File: config.mk
export PLATFORM = asap7
export DESIGN_NAME = rf_writeback_ctrl
export DESIGN_NICKNAME = d
export VERILOG_FILES = /design/src/rtl/rf_wb_pkg.sv /design/src/rtl/rf_wb_fifo.sv /design/src/rtl/rf_writeback_ctrl.sv
export SDC_FILE = /design/constraint.sdc
export NUM_CORES = 1
export LEC_CHECK = 0
export ABC_CLOCK_PERIOD_IN_PS = 450
export BUFFER_PORTS_ARGS = -buffer_cell BUFx2_ASAP7_75t_R
export CORE_ASPECT_RATIO = 1.25
export CORE_MARGIN = 1
export CORE_UTILIZATION = 60
export CORNER = TC
export CTS_CLUSTER_DIAMETER = 20
export DETAILED_ROUTE_END_ITERATION = 8
export PLACE_DENSITY = 0.83
export SETUP_SLACK_MARGIN = 40.0
export SYNTH_ARGS = -nofsm -noshare
export SYNTH_HDL_FRONTEND = slang
export SYNTH_SLANG_ARGS = --single-unit
File: constraint.sdc
# times in ps, capacitances in fF
create_clock -name clk -period 450 [get_ports clk]
set_input_delay 90 -clock clk [delete_from_list [all_inputs] [get_ports clk]]
set_output_delay 90 -clock clk [all_outputs]
set_load 0.5 [all_outputs]
File: src/rtl/rf_wb_pkg.sv
// rf_wb_pkg: shared widths, the queued-write entry type and the address
// decode helper used by the writeback controller and by decode-side logic.
package rf_wb_pkg;

  localparam int AW_DEF   = 3;
  localparam int DW_DEF   = 32;
  localparam int NREG_DEF = 2 ** AW_DEF;

  typedef struct packed {
    logic [AW_DEF-1:0] addr;
    logic [DW_DEF-1:0] data;
  } wb_entry_t;

  function automatic logic [NREG_DEF-1:0] onehot_addr(input logic [AW_DEF-1:0] addr);
    return NREG_DEF'(1) << addr;
  endfunction

endpackage

File: src/rtl/rf_wb_fifo.sv
// rf_wb_fifo: in-order circular queue of pending register writes.
// Up to two pushes per cycle (push0 lands ahead of push1) and one pop.
// The caller guarantees pushes never exceed the free space.
module rf_wb_fifo #(
  parameter int AW    = 3,
  parameter int DW    = 32,
  parameter int DEPTH = 4
) (
  input  logic                    clk,
  input  logic                    n_rst,
  input  logic                    push0,
  input  logic [AW-1:0]           push0_addr,
  input  logic [DW-1:0]           push0_data,
  input  logic                    push1,
  input  logic [AW-1:0]           push1_addr,
  input  logic [DW-1:0]           push1_data,
  input  logic                    pop,
  output logic [$clog2(DEPTH):0]  count,
  output logic [AW-1:0]           head_addr,
  output logic [DW-1:0]           head_data,
  output logic [DEPTH-1:0]        ent_valid,
  output logic [DEPTH*AW-1:0]     ent_addr
);

  localparam int PW = $clog2(DEPTH);

  logic [AW-1:0] addr_q [DEPTH];
  logic [DW-1:0] data_q [DEPTH];
  logic [PW-1:0] rd_ptr;
  logic [PW-1:0] wr_ptr;
  logic [PW-1:0] wr_ptr1;
  logic          pop_eff;

  assign wr_ptr1   = wr_ptr + PW'(push0);
  assign pop_eff   = pop && (count != '0);
  assign head_addr = addr_q[rd_ptr];
  assign head_data = data_q[rd_ptr];

  // Pointer and occupancy bookkeeping; pointers wrap naturally at DEPTH.
  always_ff @(posedge clk) begin
    if (!n_rst) begin
      rd_ptr <= '0;
      wr_ptr <= '0;
      count  <= '0;
    end else begin
      wr_ptr <= wr_ptr + PW'(push0) + PW'(push1);
      rd_ptr <= rd_ptr + PW'(pop_eff);
      count  <= count + (PW+1)'(push0) + (PW+1)'(push1) - (PW+1)'(pop_eff);
    end
  end

  // Entry storage; contents are only meaningful where ent_valid is set.
  always_ff @(posedge clk) begin
    if (push0) begin
      addr_q[wr_ptr] <= push0_addr;
      data_q[wr_ptr] <= push0_data;
    end
    if (push1) begin
      addr_q[wr_ptr1] <= push1_addr;
      data_q[wr_ptr1] <= push1_data;
    end
  end

  // An entry is live when its distance from the read pointer is below count.
  always_comb begin
    ent_valid = '0;
    ent_addr  = '0;
    for (int i = 0; i < DEPTH; i++) begin
      ent_valid[i]          = ({1'b0, PW'(i) - rd_ptr} < count);
      ent_addr[i*AW +: AW]  = addr_q[i];
    end
  end

endmodule

File: src/rtl/rf_writeback_ctrl.sv
// rf_writeback_ctrl: write-side master for the register file. Merges load
// and ALU results into an in-order queue, retires one write per cycle on a
// registered rf_* port and publishes a pending-write mask for hazard stalls.
// Optional macro RF_WB_BYPASS_EN: with an empty queue the first accepted
// beat goes straight to rf_* one cycle earlier.
module rf_writeback_ctrl
  import rf_wb_pkg::*;
#(
  parameter int DW    = DW_DEF,
  parameter int AW    = AW_DEF,
  parameter int DEPTH = 4
) (
  input  logic              clk,
  input  logic              n_rst,
  input  logic              ld_valid,
  output logic              ld_ready,
  input  logic [AW-1:0]     ld_addr,
  input  logic [DW-1:0]     ld_data,
  input  logic              alu_valid,
  output logic              alu_ready,
  input  logic [AW-1:0]     alu_addr,
  input  logic [DW-1:0]     alu_data,
  output logic              rf_we,
  output logic [AW-1:0]     rf_wa,
  output logic [DW-1:0]     rf_wd,
  output logic [2**AW-1:0]  pend,
  output logic              empty
);

  localparam int CW = $clog2(DEPTH) + 1;
  localparam logic [CW-1:0] FULL     = CW'(DEPTH);
  localparam logic [CW-1:0] ONE_FREE = CW'(DEPTH - 1);

  logic [CW-1:0]       count;
  logic [AW-1:0]       head_addr;
  logic [DW-1:0]       head_data;
  logic [DEPTH-1:0]    ent_valid;
  logic [DEPTH*AW-1:0] ent_addr;
  logic                ld_acc;
  logic                alu_acc;
  logic                pop;
  logic                push0;
  logic                push1;
  logic [AW-1:0]       push0_addr;
  logic [DW-1:0]       push0_data;

  // Readiness looks only at the registered count; a same-cycle pop earns no credit.
  assign ld_ready  = n_rst && (count < FULL);
  assign alu_ready = n_rst && ((count < ONE_FREE) || ((count == ONE_FREE) && !ld_valid));
  assign ld_acc    = ld_valid && ld_ready;
  assign alu_acc   = alu_valid && alu_ready;
  assign pop       = (count != '0);

`ifdef RF_WB_BYPASS_EN
  logic          byp;
  logic [AW-1:0] byp_addr;
  logic [DW-1:0] byp_data;

  assign byp      = (count == '0) && (ld_acc || alu_acc);
  assign byp_addr = ld_acc ? ld_addr : alu_addr;
  assign byp_data = ld_acc ? ld_data : alu_data;

  // With an empty queue the load (or lone ALU beat) bypasses; a concurrent ALU beat still queues.
  always_comb begin
    push0      = ld_acc;
    push0_addr = ld_addr;
    push0_data = ld_data;
    push1      = alu_acc;
    if (count == '0) begin
      push0      = ld_acc && alu_acc;
      push0_addr = alu_addr;
      push0_data = alu_data;
      push1      = 1'b0;
    end
  end
`else
  assign push0      = ld_acc;
  assign push0_addr = ld_addr;
  assign push0_data = ld_data;
  assign push1      = alu_acc;
`endif

  rf_wb_fifo #(
    .AW    (AW),
    .DW    (DW),
    .DEPTH (DEPTH)
  ) u_fifo (
    .clk        (clk),
    .n_rst      (n_rst),
    .push0      (push0),
    .push0_addr (push0_addr),
    .push0_data (push0_data),
    .push1      (push1),
    .push1_addr (alu_addr),
    .push1_data (alu_data),
    .pop        (pop),
    .count      (count),
    .head_addr  (head_addr),
    .head_data  (head_data),
    .ent_valid  (ent_valid),
    .ent_addr   (ent_addr)
  );

  // Registered write port: retire the queue head, otherwise drop we and hold address/data.
  always_ff @(posedge clk) begin
    if (!n_rst) begin
      rf_we <= 1'b0;
      rf_wa <= '0;
      rf_wd <= '0;
    end else if (pop) begin
      rf_we <= 1'b1;
      rf_wa <= head_addr;
      rf_wd <= head_data;
`ifdef RF_WB_BYPASS_EN
    end else if (byp) begin
      rf_we <= 1'b1;
      rf_wa <= byp_addr;
      rf_wd <= byp_data;
`endif
    end else begin
      rf_we <= 1'b0;
    end
  end

  // Pending mask: every live queue entry plus the write currently on rf_*.
  always_comb begin
    pend = '0;
    if (n_rst) begin
      for (int i = 0; i < DEPTH; i++) begin
        if (ent_valid[i]) pend[ent_addr[i*AW +: AW]] = 1'b1;
      end
      if (rf_we) pend[rf_wa] = 1'b1;
    end
  end

  assign empty = !n_rst || ((count == '0) && !rf_we);

endmodule

==> run metrics, run 1 <==
M3 wire length 1.67 mm; CP Class reg -> out; final worst slack 19.5 ps; Lkg Pwr 137 nW; status finished, final reports clean; I/O Pins 121; CTS Buf Count 17; die area 310 µm²; dpl ws 65.3 ps; Skew-Pair Late Insertion Delay 87 ps; mean routed wirelength per cell 2.35 µm; placed insts 1332; nature of the critical path startpoint flop; Peak VDD IR 5.11 mV; final setup fails 0; Slew HR 13.7%; Crit. End Element output pin; Crit-path slowest cell DFFHQNx2; crit-path max cell delay 69 ps; largest net degree at the start of global routing 75; length of routed M4 wiring 408 µm; ANT cells 0; R2R cell count 7; Final Util 66.8%; RSZ-0062 raised after global routing yes; Register Area 53.4 µm²; Nets 1313; worst-path cell chain BUFx3 > OA221x2 > NOR3x1 > AO33x2 > AO221x1 > OA21x2 > BUFx3; via/cell ratio 7.98; cell repeated most along the worst path BUFx3; area delta synth->final 9.68%; FF+latch count, synth 183; Yosys warnings 1; post-synth cell types 39; CTS tree done; Crit path required time 360 ps; Routed WL 3.24 mm; worst endpoint data arrival time 340 ps; TNS Setup 0 ps; Core Area 240 µm²; HP Class in -> reg; commonest non-fill, non-tap cell in the layout DFFHQNx1; first-pass GRT wire length 5.04 mm; total global routing overflow 0; multi-input logic area 78.8 µm²; post-DP HPWL 2.02 mm; power density over cell area 16700 mW/mm²; Reg clk slew, reported paths 20 ps; fin crit share 95.7%; vias in the first global route 10118; wl on M2 1.05 mm; count of final hold-check violations 0; fin. max-slew vios 0; Mapped Area 146 µm²; Synth Net Count 1238; DIE HEIGHT 19.4 µm; CTS H-tree lvls 4; # Max-Cap Violations 0; share of cells above drive strength 1 37.3%; hold path depth 2; crit-path max FO 5; vias after detailed routing 10992; Initial Utilization 60.9%; # DRC 0; GRT Util Overall 12.7%; syn_area_per_cell 0.126 µm²; DRT iter0 DRCs 402; fillers 1280; Seq/Total Area, Yosys 36.5%; Non-Filler Instances 1377; CTS sink count 183; routability congestion estimate 0.582; Final Skew 6.06 ps; port bufs 120; commonest cells after routing, fill and taps aside 179 x DFFHQNx1, 143 x AO21x1, 121 x INVx1; die width 16.0 µm; clock tree buffer depth 2; Fmax achieved 2.32 GHz; drt pass-1 iters 4; CTS root buf BUFx4; WHS 30.1 ps; Site Rows 64; fin crit period 430 ps; Routed Antenna Nets 0; Cells after Synth 1161; slew at the pin with the worst max-slew slack 276 ps
## what timing repair did
item / 4_1_cts / 5_1_grt
setup buffers: 13 / 0
resized for setup: 14 / 4
pin swaps: 8 / 3
cloned: 0 / 0
setup endpoints to repair: 8 / 9
hold buffers: 0 / 0
## layer usage
layer / up-vias / part of all wire, % / GRT usage (%)
M7: - / 0 / 0
M6: 0 / 0.031 / 0
M5: 2 / 3.5 / 3.67
M4: 116 / 13 / 2.58
M3: 854 / 52 / 27.3
M2: 5837 / 32 / 27.7
M1: 4183 / - / -
## cell type report
class	count	area share, %
Tap cell	128	2.33
Timing Repair Buffer	156	7.70
Inverter	123	3.38
Sequential cell	183	33.4
Clock buffer	21	3.05
Clock inverter	11	0.992
Multi-Input combinational cell	755	49.2
## critical path: cells and delay by family, from the launching register on
kind | cells | cell delay [ps]
AO/OA/AOI/OAI | 4 | 125
flip-flops | 1 | 69
buffers and inverters | 2 | 41
AND/OR/NAND/NOR | 1 | 17
## logic make-up after synthesis
group | synth area share (%)
AND/OR/NAND/NOR | 19.7
AO/OA/AOI/OAI | 33.0
adder cells (fa/ha/maj) | 0.599
buffers and inverters | 9.62
XOR/XNOR | 0.549
flip-flops | 36.5
## state kept, by name, summed over array words and instances, names as in the netlist
register       flops
u_fifo.wr_ptr      2
u_fifo.addr_q     12
rf_we              1
rf_wa              3
u_fifo.count       3
u_fifo.data_q    128
u_fifo.rd_ptr      2
rf_wd             32
## cell usage after synthesis
| master | count | share of area (%) |
|---|---|---|
| AOI22x1 | 1 | 0.10 |
| AND3x1 | 18 | 1.1 |
| NAND2x1 | 111 | 6.7 |
| OR3x1 | 7 | 0.42 |
| INVx1 | 122 | 3.7 |
| OA21x2 | 80 | 5.6 |
| AO33x2 | 4 | 0.40 |
| BUFx6f | 4 | 0.40 |
| BUFx2 | 71 | 3.5 |
| AO221x1 | 70 | 7.0 |
| AO31x2 | 1 | 0.16 |
| NOR2x2 | 1 | 0.10 |
| OAI21x1 | 1 | 0.080 |
| AOI221x1 | 1 | 0.14 |
| OA211x2 | 78 | 6.2 |
| NOR3x1 | 2 | 0.22 |
| AO32x1 | 8 | 0.64 |
| BUFx12f | 4 | 0.72 |
| XNOR2x2 | 5 | 0.55 |
| OA221x2 | 1 | 0.16 |
| NOR2x1 | 77 | 4.6 |
| AND2x2 | 82 | 4.9 |
| NAND3x1 | 2 | 0.22 |
| AND2x4 | 1 | 0.10 |
| AO22x1 | 35 | 3.1 |
| DFFHQNx1 | 183 | 37 |
| FAx1 | 3 | 0.42 |
| AND5x2 | 1 | 0.20 |
| AOI21x1 | 1 | 0.080 |
| MAJx2 | 2 | 0.18 |
| OA31x2 | 4 | 0.60 |
| AND4x1 | 6 | 0.42 |
| INVx2 | 1 | 0.040 |
| NAND2x2 | 2 | 0.20 |
| BUFx3 | 21 | 1.3 |
| AO211x2 | 1 | 0.16 |
| AND3x4 | 2 | 0.28 |
| OR2x2 | 4 | 0.24 |
| AO21x1 | 143 | 8.6 |
## per-stage QoR
step	power, mW	instance area (µm²)
CTS	2.67	160
global route	2.76	160
detailed placement	2.22	152
finish	2.68	160
floorplan	2.06	146
global placement	2.20	152
## worst paths after layout
check | start | endpoint | slack (ps)
max reg2reg | u_fifo.count[0]$_SDFF_PN0_ | u_fifo.data_q[3][20]$_DFFE_PP_ | 56
min reg2reg | u_fifo.data_q[0][1]$_DFFE_PP_ | u_fifo.data_q[0][1]$_DFFE_PP_ | 65
min | ld_data[11] | u_fifo.data_q[2][11]$_DFFE_PP_ | 30
max | u_fifo.rd_ptr[1]$_SDFF_PN0_ | pend[2] | 20
## where the power goes
group,switching (mW),total [mW],internal [mW]
clock network,0.200,0.446,0.247
registers,0.176,1.08,0.908
logic,0.528,1.15,0.623
total,0.904,2.68,1.78
(Power assumes the default switching activity.)
==> run 2: changes to the inputs <==
--- a/config.mk
+++ b/config.mk
@@ -14,6 +14,7 @@
 export CTS_CLUSTER_DIAMETER = 20
 export DETAILED_ROUTE_END_ITERATION = 8
 export PLACE_DENSITY = 0.83
+export REMOVE_ABC_BUFFERS = 1
 export SETUP_SLACK_MARGIN = 40.0
 export SYNTH_ARGS = -nofsm -noshare
 export SYNTH_HDL_FRONTEND = slang
==> run metrics, run 2 (synthesis gave the netlist of run 1 again) <==
status finished, final reports clean; nature of the critical path startpoint flop; fillers 1266 (-1.1%); share of cells above drive strength 1 37.4% (+0.050 points); worst-path cell chain BUFx3 > OA221x2 > NOR3x1 > AO33x2 > AO221x1 > OA21x2 > BUFx3; clock share of power 15.5% (-1.1 points); Peak VDD IR 5.76 mV (+13%); Reg clk slew, reported paths 18 ps (-2 ps); first-pass GRT wire length 4.97 mm (-1.3%); M3 wire length 1.62 mm (-3.1%); I/O Pins 121 (unchanged); GRT Util Overall 12.5% (-0.17 points); CTS Buf Count 17 (unchanged); mean routed wirelength per cell 2.32 µm (-1.4%); crit-path max cell delay 71 ps (+2 ps); power density over cell area 16600 mW/mm² (-0.74%); vias in the first global route 9977 (-1.4%); Flop pwr share 40.9% (+0.5 points); Skew-Pair Late Insertion Delay 86 ps (-2 ps); Nets 1317 (+0.30%); Lkg Pwr 137 nW (-0.17%); Slew HR 25.4% (+12 points); die width 16.0 µm (unchanged); CTS root buf BUFx4; commonest cells after routing, fill and taps aside 179 x DFFHQNx1, 143 x AO21x1, 121 x INVx1; CTS H-tree lvls 4 (unchanged); count of final hold-check violations 0 (unchanged); Worst Path Buf+Inv 2 (unchanged); Final Skew 5.59 ps (-0.471 ps); clock tree buffer depth 2 (unchanged); DRT iter0 DRCs 436 (+8.5%); Crit. End Element output pin; biggest regs u_fifo.data_q (128), rf_wd (32), u_fifo.addr_q (12); RSZ-0062 raised after global routing yes; post-DP HPWL 1.99 mm (-1.6%); DIE HEIGHT 19.4 µm (unchanged); wl on M2 1.04 mm (about the same); fin crit period 431 ps (+0.829 ps); Initial Utilization 60.9% (unchanged); Int Pwr 1.77 mW (-0.34%); Site Rows 64 (unchanged); port bufs 120 (unchanged); ANT cells 0 (unchanged); cell repeated most along the worst path BUFx3; die area 310 µm² (unchanged); CTS tree done; Crit path required time 360 ps (about the same); routability congestion estimate 0.583 (+0.14%); slew at the pin with the worst max-slew slack 239 ps (-37.7 ps); # DRC 0 (unchanged); area delta synth->final 9.24%; total global routing overflow 0 (unchanged); hold path depth 2 (unchanged); length of routed M4 wiring 423 µm (+3.7%); largest net degree at the start of global routing 102 (+36%); fin. max-slew vios 0 (unchanged); HP Class in -> reg; Routed WL 3.20 mm (-1.4%); vias after detailed routing 10926 (-0.60%); largest reg by FF count u_fifo.data_q; Fmax achieved 2.32 GHz (-0.19%); hold_buf cts 0 (unchanged); Core Area 240 µm² (unchanged); Logic pwr share 43.6% (+0.7 points); worst endpoint data arrival time 341 ps (about the same); crit-path max FO 6 (+1); Crit-path slowest cell DFFHQNx2; via/cell ratio 7.93 (-0.67%); critical path depth 7 (unchanged); drt pass-1 iters 4 (unchanged); # Max-Cap Violations 0 (unchanged); TNS Setup 0 ps (unchanged); final setup fails 0 (unchanged); CTS sink count 183 (unchanged); Routed Antenna Nets 0 (unchanged); Net Sw Power 0.880 mW (-2.7%); delay-heaviest family, CP compound AO/OA/AOI/OAI gates; fin crit share 95.8% (+0.18 points); commonest non-fill, non-tap cell in the layout DFFHQNx1; max reg flops 128 (unchanged); total power 2.65 mW (-1.1%); R2R cell count 6 (-1); Net Sw Frac 33.2% (-0.53 points); CP Class reg -> out
[run 2: worst paths after layout]
| check | from | endpoint | slack, ps |
|---|---|---|---|
| worst max-delay path | u_fifo.rd_ptr[1]$_SDFF_PN0_ | pend[2] | 19 |
| worst min-delay path | ld_data[16] | u_fifo.data_q[2][16]$_DFFE_PP_ | 32 |
| worst max register to register | u_fifo.count[0]$_SDFF_PN0_ | u_fifo.data_q[1][19]$_DFFE_PP_ | 60 |
| worst min register to register | u_fifo.data_q[0][13]$_DFFE_PP_ | u_fifo.data_q[0][13]$_DFFE_PP_ | 65 |
[run 2: timing repair]
item | 4_1_cts | 5_1_grt
gates cloned | 0 | 1
setup endpoints to repair | 9 | 9
pin swaps | 4 | 5
setup buffers | 16 | 0
resized for setup | 11 | 5
[run 2: stage by stage]
step	area [µm²]	worst slack (ps)	cells	hold slack [ps]	utilization, %
CTS	159	21.2	1377	30.1	66.4
floorplan	137	-369	1061	63.4	-
finish	160	18.7	1378	31.9	66.5
global route	160	10.9	1378	25.7	66.5
global placement	152	70.7	1332	64.7	63.5
detailed placement	152	66.7	1332	65.2	63.5
[run 2: worst reg2reg max path, delay by kind of cell, from the launching register on]
family	cells	stage delay, ps
AOI/OAI and AO/OA	3	171
adders and majority gates	1	39
buffers and inverters	2	92
DFF	1	74
[run 2: final cells by class]
| type | instances | area [µm²] | area share [%] |
|---|---|---|---|
| inverters | 123 | 5.41 | 3.39 |
| multi-input cells | 755 | 78.8 | 49.4 |
| well taps | 128 | 3.73 | 2.34 |
| flip-flops and latches | 183 | 53.4 | 33.5 |
| clock buffers | 25 | 5.07 | 3.18 |
| repair buffers | 160 | 12.8 | 8.01 |
| clock inverters | 4 | 0.321 | 0.201 |
[run 2: routing by layer]
| layer | global-route usage [%] | up-vias | share of wire (%) |
|---|---|---|---|
| M7 | 0 | - | 0 |
| M3 | 26.1 | 840 | 51 |
| M1 | - | 4188 | - |
| M5 | 3.54 | 0 | 3.4 |
| M6 | 0 | 0 | 0 |
| M4 | 3.16 | 113 | 13 |
| M2 | 28.0 | 5785 | 33 |
[run 2: power groups by stage]
stage | clock, mW | combinational [mW] | sequential (mW)
4_1_cts | 0.413 | 1.14 | 1.08
3_5_place_dp | 0 | 1.11 | 1.11
5_1_grt | 0.425 | 1.21 | 1.10
6_report | 0.411 | 1.16 | 1.08
2_1_floorplan | 0 | 0.911 | 1.14
3_3_place_gp | 0 | 1.10 | 1.10
==> run 3: changes to the inputs <==
--- a/config.mk
+++ b/config.mk
@@ -5,6 +5,7 @@
 export SDC_FILE = /design/constraint.sdc
 export NUM_CORES = 1
 export LEC_CHECK = 0
+export ABC_AREA = 1
 export ABC_CLOCK_PERIOD_IN_PS = 450
 export BUFFER_PORTS_ARGS = -buffer_cell BUFx2_ASAP7_75t_R
 export CORE_ASPECT_RATIO = 1.25
@@ -13,7 +14,7 @@
 export CORNER = TC
 export CTS_CLUSTER_DIAMETER = 20
 export DETAILED_ROUTE_END_ITERATION = 8
-export PLACE_DENSITY = 0.83
+export PLACE_DENSITY = 0.93
 export REMOVE_ABC_BUFFERS = 1
 export SETUP_SLACK_MARGIN = 40.0
 export SYNTH_ARGS = -nofsm -noshare
==> run metrics, run 3 <==
fin crit period 419 ps (-12.5 ps); Yosys warnings 1 (unchanged); crit-path max cell delay 77 ps (+6 ps); fraction of the mapped netlist area in adder cells 0.381% (-0.22 points); first-pass GRT wire length 5.51 mm (+11%); worst endpoint data arrival time 329 ps (-13 ps); post-synth cell types 23 (-41%); Mapped Area 161 µm² (+10%); drt pass-1 iters 4 (unchanged); # Max-Cap Violations 0 (unchanged); via/cell ratio 7.32 (-7.7%); largest family of logic cells by synthesized area compound AO/OA/AOI/OAI gates; HP Class in -> reg; Routed WL 3.44 mm (+7.6%); Seq/Total Area, Yosys 33.2% (-3.4 points); die area 338 µm² (+8.9%); post-synth top area cell DFFHQNx1; Commonest cells post-synth 264 x AOI21x1, 227 x NAND2x1, 186 x AND2x2; Site Rows 67 (+4.7%); dpl ws 40.0 ps (-26.7 ps); largest reg by FF count u_fifo.data_q; DIE HEIGHT 20.3 µm (+4.4%); fin crit share 93.1% (-2.8 points); share of cells above drive strength 1 31.2% (-6.1 points); crit-path max FO 4 (-2); Slew HR 38.2% (+13 points); length of routed M4 wiring 437 µm (+3.3%); fin. max-slew vios 0 (unchanged); power density over cell area 16100 mW/mm² (-3.3%); top-count cell post-synth AOI21x1; I/O Pins 121 (unchanged); Nets 1527 (+16%); FF+latch count, synth 183 (unchanged); CP Class reg -> out; status finished, final reports clean; count of final hold-check violations 0 (unchanged); wl on M2 1.08 mm (+3.3%); vias after detailed routing 11686 (+7.0%); TNS Setup 0 ps (unchanged); Synth async-reset ratio 0% (unchanged); commonest cells after routing, fill and taps aside 264 x AOI21x1, 227 x NAND2x1, 186 x AND2x2; Cells after Synth 1359 (+17%); simple-gate area share of the yosys netlist 27.5% (+7.8 points); CTS H-tree lvls 4 (unchanged); top cells by area, synth DFFHQNx1 33%, AOI21x1 19%, NAND2x1 12%; # DRC 0 (unchanged); CTS Buf Count 17 (unchanged); WHS 30.2 ps (-1.75 ps); post-synthesis xor/xnor area fraction 0.598% (+0.049 points); share of the synthesized area in the top cell type 33.2% (-3.4 points); CTS root buf BUFx4; worst-path cell chain INVx3 > NAND2x1 > AO21x1 > OAI21x1 > NOR2x1 > NOR2x1 > AOI21x1 > BUFx2; Initial Utilization 61.0% (+0.073 points); clock tree buffer depth 2 (unchanged); hold_buf cts 0 (unchanged); placed cell area 170 µm² (+12%); Reg clk slew, reported paths 18 ps (about the same); RSZ-0062 raised after global routing yes; Core Area 264 µm² (+10%); total global routing overflow 0 (unchanged); final worst slack 31.2 ps (+12.5 ps); Final Instance Area 177 µm² (+11%); Peak VDD IR 5.15 mV (-11%); top_reg_cell synth DFFHQNx1; area delta synth->final 10.0%; ANT cells 0 (unchanged); port bufs 120 (unchanged); max reg flops 128 (unchanged); vias in the first global route 11141 (+12%); Final Skew 6.79 ps (+1.20 ps); biggest regs u_fifo.data_q (128), rf_wd (32), u_fifo.addr_q (12); GRT Util Overall 12.6% (+0.041 points); mean routed wirelength per cell 2.15 µm (-7.2%); Crit path required time 360 ps (about the same); nature of the critical path startpoint flop; syn_area_per_cell 0.118 µm² (-5.9%); largest net degree at the start of global routing 73 (-28%); slew at the pin with the worst max-slew slack 198 ps (-40.8 ps); CTS sink count 183 (unchanged); commonest non-fill, non-tap cell in the layout AOI21x1; die width 16.6 µm (+4.3%); Crit. End Element output pin; Skew-Pair Late Insertion Delay 88 ps (+2 ps); Lkg Pwr 153 nW (+12%); M3 wire length 1.80 mm (+11%); Crit-path slowest cell DFFHQNx2; Routed Antenna Nets 0 (unchanged); routability congestion estimate 0.582 (-0.17%); final setup fails 0 (unchanged); DRT iter0 DRCs 191 (-56%); cell repeated most along the worst path NOR2x1; post-DP HPWL 2.29 mm (+16%); CTS tree done; compound-cell area share of the yosys netlist 30.4% (-2.6 points); Fmax achieved 2.39 GHz (+3.0%)
run 3: cell count changes after synthesis, moves of 9 or more:
cell,delta
OA211x2,-77
AND2x2,+104
BUFx4f,+9
AO221x1,-70
AOI21x1,+263
AO22x1,-35
NAND2x1,+116
OA21x2,-34
NOR2x1,-33
run 3: worst paths after layout:
check,depth (start not counted),startpoint,slack [ps],endpoint
max,8,u_fifo.rd_ptr[1]$_SDFF_PN0_,31,pend[6]
min,3,alu_data[28],30,u_fifo.data_q[2][28]$_DFFE_PP_
max reg2reg,9,u_fifo.count[2]$_SDFF_PN0_,70,u_fifo.data_q[1][26]$_DFFE_PP_
min reg2reg,2,u_fifo.data_q[3][11]$_DFFE_PP_,65,u_fifo.data_q[3][11]$_DFFE_PP_
run 3: final cells by class:
| cell class | instances | area [µm²] |
|---|---|---|
| multi-input combinational | 959 | 94.8 |
| fill | 1244 | 86.9 |
| sequential | 183 | 53.4 |
| timing repair buffer | 164 | 13.5 |
| inverter | 125 | 5.57 |
| clock buffer | 30 | 5.42 |
| tap | 134 | 3.91 |
| clock inverter | 2 | 0.190 |
run 3: critical path, delay by kind of cell (launching register included):
kind | cells | cell delay [ps]
buffers and inverters | 2 | 41
AOI/OAI and AO/OA | 3 | 71
and+or+nand+nor | 3 | 50
DFF | 1 | 77
run 3: what timing repair did:
action / 4_1_cts / 5_1_grt
setup buffers: 10 / 0
pin swaps: 10 / 9
endpoints found under the setup margin: 8 / 8
gates resized for setup: 13 / 4
run 3: cell families (layout without fill, tap and decap cells):
kind of cell,Yosys count,after routing
simple gates,490,490
compound gates,460,460
buf+inv,217,321
flops,183,183
xor+xnor,6,6
fa+ha+maj,3,3
run 3: layer usage:
metal | part of all wire [%] | vias to the layer above | track usage (%)
M1 | - | 4531 | -
M2 | 31 | 6210 | 26.8
M3 | 52 | 839 | 27.5
M4 | 13 | 104 | 3.08
M5 | 3.6 | 2 | 3.28
M6 | 0.087 | 0 | 0
M7 | 0 | - | 0
run 3: report_power, final:
part	leakage (nW)	internal [mW]	total, mW	switching, mW
Combinational	103	0.672	1.41	0.735
Clock	8.09	0.243	0.420	0.177
Sequential	41.9	0.878	1.01	0.136
Total	153	1.79	2.84	1.05
run 3: stage by stage:
stage | util, % | cells | total power, mW
floorplan | - | 1267 | 2.20
global placement | 64.4 | 1555 | 2.37
detailed placement | 64.4 | 1555 | 2.40
CTS | 67.0 | 1597 | 2.84
global route | 67.1 | 1597 | 2.93
finish | 67.1 | 1597 | 2.84
